**src/rtl/frame_seq_ctrl.sv**
```systemverilog
// Frame sequencer: walks a position counter through FRAME_LEN cycles and
// produces registered start / shift / str / frame_done timing pulses.
// Runs continuous frames (mode=0) or one frame per trig (mode=1), can be
// paused with en and restarted with sync_clr; also counts completed frames.
//
// state | meaning
// ------+---------------------------------------------------------------
// IDLE  | stopped, cnt held at 0, pulses low, waiting for en (and trig)
// RUN   | advancing cnt one position per clock, decoding pulses
// PAUSE | en dropped mid-frame, cnt frozen, pulses low until en returns
module frame_seq_ctrl #(
    parameter int CNT_W     = 4,
    parameter int FRAME_LEN = 16,
    parameter int START_POS = 0,
    parameter int STR_POS   = 15,
    parameter int FCNT_W    = 8
) (
    input  logic              clk_25k,
    input  logic              rst,
    input  logic              en,
    input  logic              mode,
    input  logic              trig,
    input  logic              sync_clr,
    output logic              start,
    output logic              str,
    output logic              shift,
    output logic              frame_done,
    output logic              busy,
    output logic [CNT_W-1:0]  cnt,
    output logic [FCNT_W-1:0] frame_cnt
);

    typedef enum logic [1:0] {
        IDLE  = 2'd0,
        RUN   = 2'd1,
        PAUSE = 2'd2
    } state_t;

    localparam logic [CNT_W-1:0] LAST_C  = CNT_W'(FRAME_LEN - 1);
    localparam logic [CNT_W-1:0] START_C = CNT_W'(START_POS);
    localparam logic [CNT_W-1:0] STR_C   = CNT_W'(STR_POS);

    state_t state;

    // Sequencer state, position counter, frame counter and registered pulses.
    // Resuming from PAUSE with en high processes the held position on that
    // same edge, so a pause of N cycles delays the frame by exactly N cycles.
    always_ff @(posedge clk_25k or negedge rst) begin
        if (!rst) begin
            state      <= IDLE;
            cnt        <= '0;
            frame_cnt  <= '0;
            start      <= 1'b0;
            str        <= 1'b0;
            shift      <= 1'b0;
            frame_done <= 1'b0;
            busy       <= 1'b0;
        end else if (sync_clr) begin
            state      <= IDLE;
            cnt        <= '0;
            frame_cnt  <= '0;
            start      <= 1'b0;
            str        <= 1'b0;
            shift      <= 1'b0;
            frame_done <= 1'b0;
            busy       <= 1'b0;
        end else begin
            case (state)
                IDLE: begin
                    cnt        <= '0;
                    start      <= 1'b0;
                    str        <= 1'b0;
                    shift      <= 1'b0;
                    frame_done <= 1'b0;
                    if (en && (!mode || trig)) begin
                        state <= RUN;
                        busy  <= 1'b1;
                    end else begin
                        busy  <= 1'b0;
                    end
                end
                RUN, PAUSE: begin
                    if (!en) begin
                        state      <= PAUSE;
                        busy       <= 1'b1;
                        start      <= 1'b0;
                        str        <= 1'b0;
                        shift      <= 1'b0;
                        frame_done <= 1'b0;
                    end else begin
                        start      <= (cnt == START_C);
                        str        <= (cnt == STR_C);
                        shift      <= (cnt > START_C) && (cnt < STR_C);
                        frame_done <= (cnt == LAST_C);
                        if (cnt == LAST_C) begin
                            cnt       <= '0;
                            frame_cnt <= frame_cnt + FCNT_W'(1);
                            // mode only matters at the frame boundary
                            if (mode) begin
                                state <= IDLE;
                                busy  <= 1'b0;
                            end else begin
                                state <= RUN;
                                busy  <= 1'b1;
                            end
                        end else begin
                            cnt   <= cnt + CNT_W'(1);
                            state <= RUN;
                            busy  <= 1'b1;
                        end
                    end
                end
                default: begin
                    state      <= IDLE;
                    cnt        <= '0;
                    start      <= 1'b0;
                    str        <= 1'b0;
                    shift      <= 1'b0;
                    frame_done <= 1'b0;
                    busy       <= 1'b0;
                end
            endcase
        end
    end

endmodule

```
**config.mk**
```make
export PLATFORM = ihp-sg13g2
export DESIGN_NAME = frame_seq_ctrl
export DESIGN_NICKNAME = d
export VERILOG_FILES = /design/src/rtl/frame_seq_ctrl.sv
export SDC_FILE = /design/constraint.sdc
export NUM_CORES = 1
export LEC_CHECK = 0
export ABC_AREA = 1
export BUFFER_PORTS_ARGS = -buffer_cell sg13g2_buf_4
export CAP_MARGIN = 20
export CORE_MARGIN = 20
export CORE_UTILIZATION = 40
export DETAILED_ROUTE_END_ITERATION = 8
export PLACE_DENSITY = 0.7
export SLEW_MARGIN = 20
export SYNTH_ARGS = -nofsm -noshare
export SYNTH_HDL_FRONTEND = slang
export SYNTH_SLANG_ARGS = --single-unit
export TNS_END_PERCENT = 100
```
**constraint.sdc**
```tcl
create_clock -name clk_25k -period 1.13 [get_ports clk_25k]
set_clock_uncertainty 0.05 [all_clocks]
set_input_delay 0.1695 -clock clk_25k [delete_from_list [all_inputs] [get_ports clk_25k]]
set_output_delay 0.1695 -clock clk_25k [all_outputs]
set_load 0.05 [all_outputs]
```
=== Word-level counts from Yosys, hierarchy flattened ===
Cells that the tools add are included.

* Output and inout port bits: 17
* Register bits: 18
* Logic and storage cells: 56
* Bits of input ports: 6

* $add $sub $neg: 2
* Muxes and demuxes: 29
* Eq/ne operators: 5
* Reduce and logical (&&, ||, !) cells: 11
* Magnitude comparators: 2

{| class="wikitable"
|+ Operators with widths
! cell !! count
|-
| 8-bit 2-to-1 mux || 4
|-
| 4-bit 2-to-1 mux || 4
|-
| 1-bit 2-to-1 mux || 15
|-
| 8-bit by 1-bit adder with 8-bit output (second input constant) || 1
|-
| 2-bit 2-to-1 mux || 4
|-
| 3-bit != test (second input constant) || 2
|-
| 2-bit nonzero test || 3
|-
| 4-bit by 1-bit adder with 4-bit output (second input constant) || 1
|-
| 4-bit equality test (second input constant) || 1
|-
| 4-bit by 1-bit > comparator with 1-bit output (second input constant) || 1
|-
| 4-bit logical NOT || 1
|-
| 4-bit < comparator (second input constant) || 1
|-
| 2-bit case mux with 2 select lines || 1
|-
| 3-bit AND reduction || 1
|-
| 2-bit by 1-bit equality test with 1-bit output (second input constant) || 1
|-
| 2-bit equality test (second input constant) || 1
|-
| 1-bit logical AND || 2
|-
| 2-bit logical NOT || 1
|-
| 1-bit case mux with 2 select lines || 1
|-
| 2-bit OR reduction || 1
|-
| 1-bit logical NOT || 1
|-
| 1-bit logical OR || 1
|}

=== Longest topological paths before layout ===
Gate-level depths: netlist (run 1).

* Word-level depth: 6
* Mapped depth: 8
* Gate-level depth less buffers: 8

=== Worst setup path before layout (run 1) ===
Ideal clock, no wire load.

* Kind: reg-to-reg
* Start point: register cnt[0]
* End point: register frame_cnt[4]
* Clock period less this slack: 1134 ps
* Path buffers: 0
* Library setup time: 127 ps
* Required time: 953 ps
* Path slack: -4 ps
* Arrival time: 957 ps
* Cell stages (with the launch flop): 9
* Cell sequence: dfrbpq_1 -> nand2_2 -> nor2_2 -> nand2_2 -> nor2_2 -> inv_4 -> nor2_2 -> nor2_1 -> nor3_2

* Word-level cells in the longest chain between the ends: 3

{| class="wikitable"
|+ RTL lines
! item !! line !! RTL
|-
| from (decl) || 29 || <nowiki>output logic [CNT_W-1:0] cnt,</nowiki>
|-
| from (signal assigned) || 107 || <nowiki>cnt <= cnt + CNT_W'(1);</nowiki>
|-
| 4-bit equality test || 95 || <nowiki>if (cnt == LAST_C) begin</nowiki>
|-
| 2-bit nonzero test (no line) || n/a ||
|-
| 3-bit AND reduction (no line) || n/a ||
|-
| to (signal assigned) || 97 || <nowiki>frame_cnt <= frame_cnt + FCNT_W'(1);</nowiki>
|-
| to (decl) || 30 || <nowiki>output logic [FCNT_W-1:0] frame_cnt</nowiki>
|}

No other way between the ends.
A chain may end at the register's enable or synchronous reset.

=== Final worst setup path (run 1) ===
* Start point: register cnt[2]
* End point: register frame_cnt[0]

Same word-level chain as after synthesis.

==> results by group, run 1 <==
Run status
  – Outcome: finished, final reports clean

Drt
  – Iteration-0 DRC Markers: 45
  – Routed length per placed instance: 20.81 µm
  – Antenna Violating Nets Remaining: 0
  – Total Wirelength: 2851 µm
  – Via/cell ratio: between 5 and 6
  – DR pass1 iterations: 4
  – DRC errors left: 0
  – DR vias: 737

Power
  – Leakage power total: 0.1244 µW
  – Power Dens Cells: around 670 nW/µm²
  – Combinational power share: between 10 and 15%
  – VDD IR-drop max: 6920 µV
  – Flop pwr share: a little under 70%
  – Internal Pwr Total: 1085 µW
  – Overall power: 1362 µW
  – Clk pwr share: 17.6%
  – Sw Share: between 20% and 30%
  – Psw: 277.1 µW

Floorplan
  – Std-Cell Rows: 16
  – Die W: 103.4 µm
  – Core ar.: 3803 µm²
  – Die Span Y: between 100 and 150 µm
  – Starting Density: 42.27%
  – # IOs: 23
  – Well Taps: 0
  – Die ar.: 10690 µm²

Synth
  – Synth cell types: 20
  – Post-Syn Nets: 108
  – Synthesized flop and latch total: 18
  – Syn avg cell area: about 16 µm²
  – Mapped Cells: 102
  – Netlist Area Pre-Place: 1608 µm²
  – Top_reg_cell synth: dfrbpq_1
  – Sequential element share of the synthesized area: 54.85%
  – Synth warn: 1

Clock tree
  – CTS sink count: 18
  – Root buffer cell: buf_2
  – CTS resizes: 0
  – CTS tree: built
  – Clk Latency, worst-skew pair: 190 ps
  – CTS clk-pin slew, worst paths: 60 ps
  – Htree depth: 2
  – Clock Path Buffers: 2
  – Clock buffer count from CTS: 5
  – Post-CTS Hold Fix Bufs: 0
  – Setup bufs post-CTS: 0

Timing
  – Setup tns final: 0 ps
  – Final Max Tran Viols: 0
  – Finish-stage setup viols: 0
  – Worst hold margin: 89.32 ps
  – Max-Slew Margin vs Limit: 90.71%
  – Max-fanout violation count: 0
  – Worst slew pin tran: 232.9 ps
  – Count of final hold-check violations: 0
  – Final period utilization: between 90% and 100%
  – RSZ-0062 raised after global routing: no
  – Max Clk Rate: 0.9580 GHz
  – Minimum clock period: 1044 ps

Finish
  – Inserted Diodes: 0
  – Layout area overhead: 26.19%
  – Layout cell share with drive strength beyond 1: roughly 30%
  – Nets: 142

Global routing
  – First-pass GRT wire length: 4471 µm
  – Grt ovf: 0
  – Initial antenna violation count: 0
  – Largest net degree at the start of global routing: 9
  – Vias in the first global route: 741
  – GRT Overall Usage: 3.945%

Worst setup path
  – Largest stage delay on the critical path: around 270 ps
  – Chain of cells forming the critical path: inv_8, nor2_2, nand2_2, nor2_2, buf_1, nor2_1, nor3_1
  – CP max stage cell: dfrbpq_1
  – Crit Path Class: reg2reg
  – Crit end category: flop
  – Worst EP required: 1130 ps
  – Critical Path AT: around 1000 ps
  – CP max FO: 5
  – Most frequent CP cell: nor2_2
  – Startpoint Class: flop

Run
  – Max Cap Viol: 0

Hold path
  – Hold Crit Class: in2reg

Place
  – DP HPWL: 2205 µm
  – Port bufs: 22
  – Gp weighted congestion: 0.5161
cell usage in the layout (no fill, tap or decap), types with 2 or more instances in the layout:
cell / instances
buf_4: 22
dfrbpq_1: 17
inv_1: 14
nor2_1: 14
nand2_1: 11
nand3_1: 9
a21oi_1: 7
buf_1: 7
o21ai_1: 6
nor2_2: 5
buf_2: 5
nand2b_1: 4
nand2_2: 3
nor3_1: 3
nor3_2: 2
state kept, by name, indices dropped and copies added, names as in the netlist:
signal,cells
busy,1
cnt,4
frame_cnt,8
frame_done,1
shift,1
start,1
state,2
cells in the mapped netlist (2+ instances only):
library cell,count,area [µm²]
nand3_1,9,81.65
nand2b_1,4,36.29
dfrbpq_1,18,881.8
nor3_2,2,32.66
nand2_1,11,79.83
nor2_2,5,54.43
o21ai_1,6,54.43
nor2_1,14,101.6
nand2_2,3,32.66
inv_1,12,65.32
a21oi_1,7,63.50
nor3_1,3,27.22
worst paths after layout:
check / startpoint / end / slack (ps) / cells past startpoint
worst min register to register: cnt[0]$_DFFE_PN0P_ / cnt[0]$_DFFE_PN0P_ / 260 / 1
worst min-delay path: sync_clr / busy$_DFF_PN0_ / 90 / 2
max in group asynchronous: rst / frame_cnt[5]$_DFFE_PN0P_ / 620 / 2
min in group asynchronous: rst / cnt[0]$_DFFE_PN0P_ / 110 / 1
worst max-delay path: cnt[2]$_DFFE_PN0P_ / frame_cnt[0]$_DFFE_PN0P_ / 90 / 7
worst max register to register: cnt[2]$_DFFE_PN0P_ / frame_cnt[0]$_DFFE_PN0P_ / 90 / 7
cell type report:
cell class	instances	area, µm²
clock buffer	6	52.62
clock inverter	2	10.89
fill	210	1774
inverter	14	94.35
multi-input combinational	69	624.2
sequential	18	883.6
timing repair buffer	28	362.9
stage by stage:
| step | instances | area [µm²] | setup WS, ps | util, % |
|---|---|---|---|---|
| finish | 137 | 2029 | 86.18 | 53.34 |
| global placement | 126 | 1943 | 123.7 | 51.10 |
| global route | 137 | 2029 | 12.25 | 53.34 |
| floorplan | 102 | 1609 | 11.45 | - |
| CTS | 134 | 2007 | 64.54 | 52.77 |
| detailed placement | 126 | 1943 | 87.67 | 51.10 |
per-layer routing:
layer	vias to the layer above	GRT usage, %	routed length [µm]
Metal5	-	0	0
Metal4	0	0	13
Metal3	6	6.549	1351
Metal2	323	9.620	1486
Metal1	408	-	-
cell families (layout without fill, tap and decap cells):
family,Yosys count,after routing,synth area share [%]
xor+xnor,1,1,0.9029
compound gates,13,13,7.336
buf+inv,15,50,6.321
flops,18,18,54.85
simple gates,55,55,30.59
power by group through the flow:
stage / clock network (µW) / registers [µW] / logic (µW)
global route: 277 / 936 / 203
detailed placement: 0 / 949 / 187
finish: 239 / 936 / 186
global placement: 0 / 949 / 183
floorplan: 0 / 994 / 64.0
CTS: 250 / 935 / 189
worst max-delay path: cells and delay by family, from the launching register on:
family                 cells  cell delay, ps
AND/OR/NAND/NOR            5             440
flip-flops                 1             270
buffers and inverters      2             140
Note: power is estimated with default switching activity, not from simulation.
==> run 2, diff against run 1 <==
Settings changed: PLACE_DENSITY 0.7 to 0.74.
==> results by group, run 2 (synthesized netlist as in run 1, its figures left out) <==
Run status
  – Outcome: finished, final reports clean

Global routing
  – GRT Overall Usage: 4.190%
  – Initial antenna violation count: 0
  – Grt ovf: 0
  – Vias in the first global route: about 790
  – First-pass GRT wire length: between 4000 and 5000 µm
  – Largest net degree at the start of global routing: 9

Clock tree
  – Clk Latency, worst-skew pair: 190 ps
  – Clock buffer count from CTS: 5
  – CTS tree: built
  – CTS sink count: 18
  – CTS clk-pin slew, worst paths: 60 ps
  – Post-CTS Hold Fix Bufs: 0
  – Htree depth: 2
  – Clock Path Buffers: 2
  – Root buffer cell: buf_2

Drt
  – Metal4 routed WL: just over 40 µm
  – WL Metal3: 1389 µm
  – Via/cell ratio: 5.577
  – Iteration-0 DRC Markers: 61
  – Routed length per placed instance: 21.32 µm
  – Max layer used: Metal4
  – Metal2 Routed Length: roughly 1500 µm
  – Total Wirelength: between 2000 and 3000 µm
  – DRC errors left: 0
  – Antenna Violating Nets Remaining: 0
  – DR pass1 iterations: 4
  – DR vias: 764

Power
  – Psw: 273.9 µW
  – Internal Pwr Total: 1079 µW
  – VDD IR-drop max: 2992 µV
  – Sw Share: around a fifth
  – Power Dens Cells: ~670 nW/µm²
  – Clk pwr share: 16.9%
  – Leakage power total: 0.1238 µW
  – Combinational power share: 14.1%
  – Flop pwr share: between 60% and 70%
  – Overall power: 1353 µW

Timing
  – Final period utilization: 92.55%
  – Max Clk Rate: 0.9562 GHz
  – Count of final hold-check violations: 0
  – Finish-stage setup viols: 0
  – Setup tns final: 0 ps
  – Worst slew pin tran: 216.7 ps
  – Minimum clock period: 1046 ps
  – Max-Slew Margin vs Limit: 91.36%
  – Max-fanout violation count: 0
  – Final Max Tran Viols: 0

Worst setup path
  – Critical path buffer and inverter count: 2
  – Crit Path Class: reg2reg
  – Most frequent CP cell: nor2_2
  – Chain of cells forming the critical path: inv_8, nor2_2, nand2_2, nor2_2, buf_1, nor2_1, nor3_1
  – CP delay by family, top: simple AND/OR/NAND/NOR gates
  – Crit end category: flop
  – Startpoint Class: flop
  – Worst EP required: 1120 ps
  – Largest stage delay on the critical path: 270 ps
  – Critical Path AT: 1040 ps
  – CP max stage cell: dfrbpq_1
  – CP max FO: 4

Place
  – DP HPWL: ~2300 µm
  – Gp weighted congestion: 0.5174
  – Port bufs: 22

Floorplan
  – Die Span Y: 103.4 µm
  – # IOs: 23
  – Std-Cell Rows: 16
  – Well Taps: 0
  – Core ar.: 3803 µm²
  – Die ar.: 10690 µm²
  – Starting Density: 42.27%
  – Die W: ~100 µm

Hold path
  – Hold Crit Class: in2reg

Finish
  – Layout area overhead: 26.52%
  – Most frequent cells in the layout: buf_4 (22), dfrbpq_1 (17), inv_1 (14), nor2_1 (13), nand2_1 (11)
  – Biggest regs: frame_cnt x8, cnt x4, state x2
  – Inserted Diodes: 0
  – Nets: 143
  – Flip-flop count of the largest register after layout: 8
  – Layout cell share with drive strength beyond 1: 31.39%
  – Biggest register: frame_cnt
  – Commonest non-fill, non-tap cell in the layout: buf_4

Run
  – Max Cap Viol: 0
-- run 2: cell count changes in the layout (fill, tap and decap cells not counted) --
cell    delta
nor2_2     +1
nor2_1     -1
buf_1      -1
buf_2      +1
-- run 2: area by class of cell --
| class | count | area, µm² |
|---|---|---|
| flip-flops and latches | 18 | 883.6 |
| multi-input cells | 69 | 627.8 |
| inverters | 14 | 94.35 |
| fillers | 212 | 1769 |
| clock inverters | 2 | 10.89 |
| clock buffers | 5 | 45.36 |
| repair buffers | 29 | 372.0 |
-- run 2: repair_timing --
item	CTS	global route
setup buffers	0	3
resized for setup	0	1
endpoints found under the setup margin	0	4
-- run 2: path summary, 6_finish.rpt --
check	start	to	slack [ps]	cells past startpoint
worst max-delay path	cnt[2]$_DFFE_PN0P_	frame_cnt[0]$_DFFE_PN0P_	80	7
worst min-delay path	en	state[1]$_DFFE_PN0P_	80	2
worst max register to register	cnt[2]$_DFFE_PN0P_	frame_cnt[0]$_DFFE_PN0P_	80	7
worst min register to register	cnt[0]$_DFFE_PN0P_	cnt[0]$_DFFE_PN0P_	260	1
max in group asynchronous	rst	frame_cnt[7]$_DFFE_PN0P_	630	2
min in group asynchronous	rst	cnt[1]$_DFFE_PN0P_	120	1
-- run 2: layer usage --
| layer | global-route usage (%) | up-vias |
|---|---|---|
| Metal1 | - | 410 |
| Metal2 | 9.986 | 344 |
| Metal3 | 7.126 | 10 |
| Metal4 | 0 | 0 |
| Metal5 | 0 | - |
-- run 2: power groups by stage --
stage / Combinational (µW) / Clock [µW] / Sequential (µW)
6_report: 191 / 228 / 933
5_1_grt: 209 / 266 / 935
4_1_cts: 188 / 237 / 933
3_5_place_dp: 186 / 0 / 948
3_3_place_gp: 185 / 0 / 947
2_1_floorplan: 64.0 / 0 / 994
-- run 2: worst register-to-register path: cells and delay by family, from the launching register on --
kind	cells	stage delay [ps]
simple gates	5	440
flops	1	270
buf+inv	2	140
-- run 2: through the flow --
step / instances / cell area (µm²) / hold WS (ps) / setup slack, ps / util, %
floorplan: 102 / 1609 / 172.2 / 11.45 / -
global placement: 127 / 1950 / 243.7 / 140.8 / 51.29
detailed placement: 127 / 1950 / 240.6 / 86.04 / 51.29
CTS: 134 / 2007 / 86.43 / 60.90 / 52.77
global route: 137 / 2034 / 59.49 / -15.13 / 53.48
finish: 137 / 2034 / 81.76 / 84.20 / 53.48
==> run 3, diff against run 2 <==
Settings changed: BUFFER_PORTS_ARGS -buffer_cell sg13g2_buf_4 to -buffer_cell sg13g2_buf_2.
==> results by group, run 3 (synthesized netlist as in run 1, its figures left out) <==
Run status
  – Outcome: finished, final reports clean

Drt
  – DR pass1 iterations: 4
  – Metal2 Routed Length: 1565 µm
  – DR vias: 753
  – WL Metal3: 1395 µm
  – Total Wirelength: 2993 µm
  – Iteration-0 DRC Markers: 71
  – Routed length per placed instance: 22.17 µm
  – Antenna Violating Nets Remaining: 0
  – Via/cell ratio: ~5.6
  – DRC errors left: 0
  – Metal4 routed WL: 32 µm

Timing
  – Final period utilization: 91.92%
  – Setup tns final: 0 ps
  – Max-Slew Margin vs Limit: ~90%
  – Worst slew pin tran: 207.8 ps
  – Final Max Tran Viols: 0
  – Max Clk Rate: 0.9627 GHz
  – Finish-stage setup viols: 0
  – Minimum clock period: 1039 ps
  – RSZ-0062 raised after global routing: no
  – Setup ws final: 91.25 ps
  – Worst hold margin: 92.28 ps
  – Count of final hold-check violations: 0
  – Max-fanout violation count: 0

Floorplan
  – Std-Cell Rows: 16
  – Die ar.: 10690 µm²
  – Well Taps: 0
  – Starting Density: 42.27%
  – Core ar.: 3803 µm²
  – # IOs: 23
  – Die Span Y: 103.4 µm
  – Die W: 103.4 µm

Clock tree
  – Post-CTS Hold Fix Bufs: 0
  – CTS sink count: 18
  – CTS tree: built
  – Clock buffer count from CTS: 5
  – CTS clk-pin slew, worst paths: around 60 ps
  – Clock Path Buffers: 2
  – Clk Latency, worst-skew pair: 200 ps
  – Htree depth: 2
  – Root buffer cell: buf_2

Finish
  – Inserted Diodes: 0
  – Commonest non-fill, non-tap cell in the layout: buf_2
  – Nets: 141
  – Biggest register: frame_cnt
  – Layout area overhead: 18.17%
  – Fin area: between 1500 and 2000 µm²
  – Layout cell share with drive strength beyond 1: 31.85%
  – Biggest regs: frame_cnt x8, cnt x4, state x2
  – Flip-flop count of the largest register after layout: 8
  – Most frequent cells in the layout: buf_2 (28), dfrbpq_1 (17), inv_1 (14), nor2_1 (13), nand2_1 (11)

Worst setup path
  – CP max stage cell: dfrbpq_1
  – Crit Path Class: reg2reg
  – Startpoint Class: flop
  – CP max FO: 7
  – Most frequent CP cell: nor2_2
  – Chain of cells forming the critical path: inv_8, nor2_2, nand2_2, nor2_2, inv_4, nor2b_2, nor2_1, nor3_2
  – Largest stage delay on the critical path: approximately 270 ps
  – Crit end category: flop
  – Worst EP required: 1140 ps
  – Critical Path AT: 1050 ps

Global routing
  – Largest net degree at the start of global routing: 9
  – Grt ovf: 0
  – Vias in the first global route: between 700 and 800
  – First-pass GRT wire length: 4766 µm
  – Initial antenna violation count: 0
  – GRT Overall Usage: 4.209%

Power
  – VDD IR-drop max: approximately 7500 µV
  – Power Dens Cells: 705.7 nW/µm²
  – Leakage power total: 0.1261 µW
  – Overall power: 1341 µW
  – Internal Pwr Total: 1058 µW
  – Sw Share: a little over a fifth
  – Clk pwr share: 17.8%
  – Psw: 281.9 µW
  – Combinational power share: between 10% and 20%
  – Flop pwr share: between 60% and 70%

Place
  – DP HPWL: 2387 µm
  – Port bufs: 22
  – Gp weighted congestion: around 0.51
  – Placed instance area: ~1800 µm²
  – Dpl ws: 76.61 ps

Hold path
  – Hold Crit Class: in2reg

Run
  – Max Cap Viol: 0
-- run 3: changes by cell type in the layout (fill, tap and decap cells not counted), sizes merged --
cell,previous run,this run
buf,34,32
-- run 3: critical path, delay by kind of cell (launching register included) --
family | cells | cell delay (ps)
DFF | 1 | 270
buffers and inverters | 2 | 110
and+or+nand+nor | 6 | 480
-- run 3: layer usage --
layer   track usage [%]  part of all wire (%)
Metal4                0                   1.1
Metal5                0                     0
Metal2            10.26                    52
Metal3            6.990                    47
-- run 3: area by class of cell --
type	instances	area (µm²)
multi-input cells	69	627.8
repair buffers	27	237.7
inverters	14	94.35
fillers	237	1903
flip-flops and latches	18	883.6
clock buffers	5	45.36
clock inverters	2	10.89
-- run 3: per-stage QoR --
step,std cells,utilization [%]
after global routing,135,49.95
after CTS,133,49.43
after detailed placement,126,47.95
final,135,49.95
after global placement,126,47.95
after floorplan,102,-
-- run 3: what timing repair did --
item	4_1_cts	5_1_grt
gates resized for setup	0	1
setup buffers	0	2
endpoints found under the setup margin	0	3
-- run 3: path summary, 6_finish.rpt --
path | slack (ps) | startpoint | end | cells after the start
worst max-delay path | 90 | cnt[2]$_DFFE_PN0P_ | frame_cnt[1]$_DFFE_PN0P_ | 8
worst min-delay path | 90 | en | state[1]$_DFFE_PN0P_ | 2
worst max register to register | 90 | cnt[2]$_DFFE_PN0P_ | frame_cnt[1]$_DFFE_PN0P_ | 8
worst min register to register | 260 | cnt[0]$_DFFE_PN0P_ | cnt[0]$_DFFE_PN0P_ | 1
max in group asynchronous | 630 | rst | frame_cnt[5]$_DFFE_PN0P_ | 2
min in group asynchronous | 120 | rst | start$_DFF_PN0_ | 1
-- run 3: power groups by stage --
stage                     registers (µW)  clock network, µW  logic, µW
after CTS                            931                242        174
after global routing                 932                270        190
after detailed placement             947                  0        173
after floorplan                      994                  0       64.0
after global placement               946                  0        168
final                                932                238        171
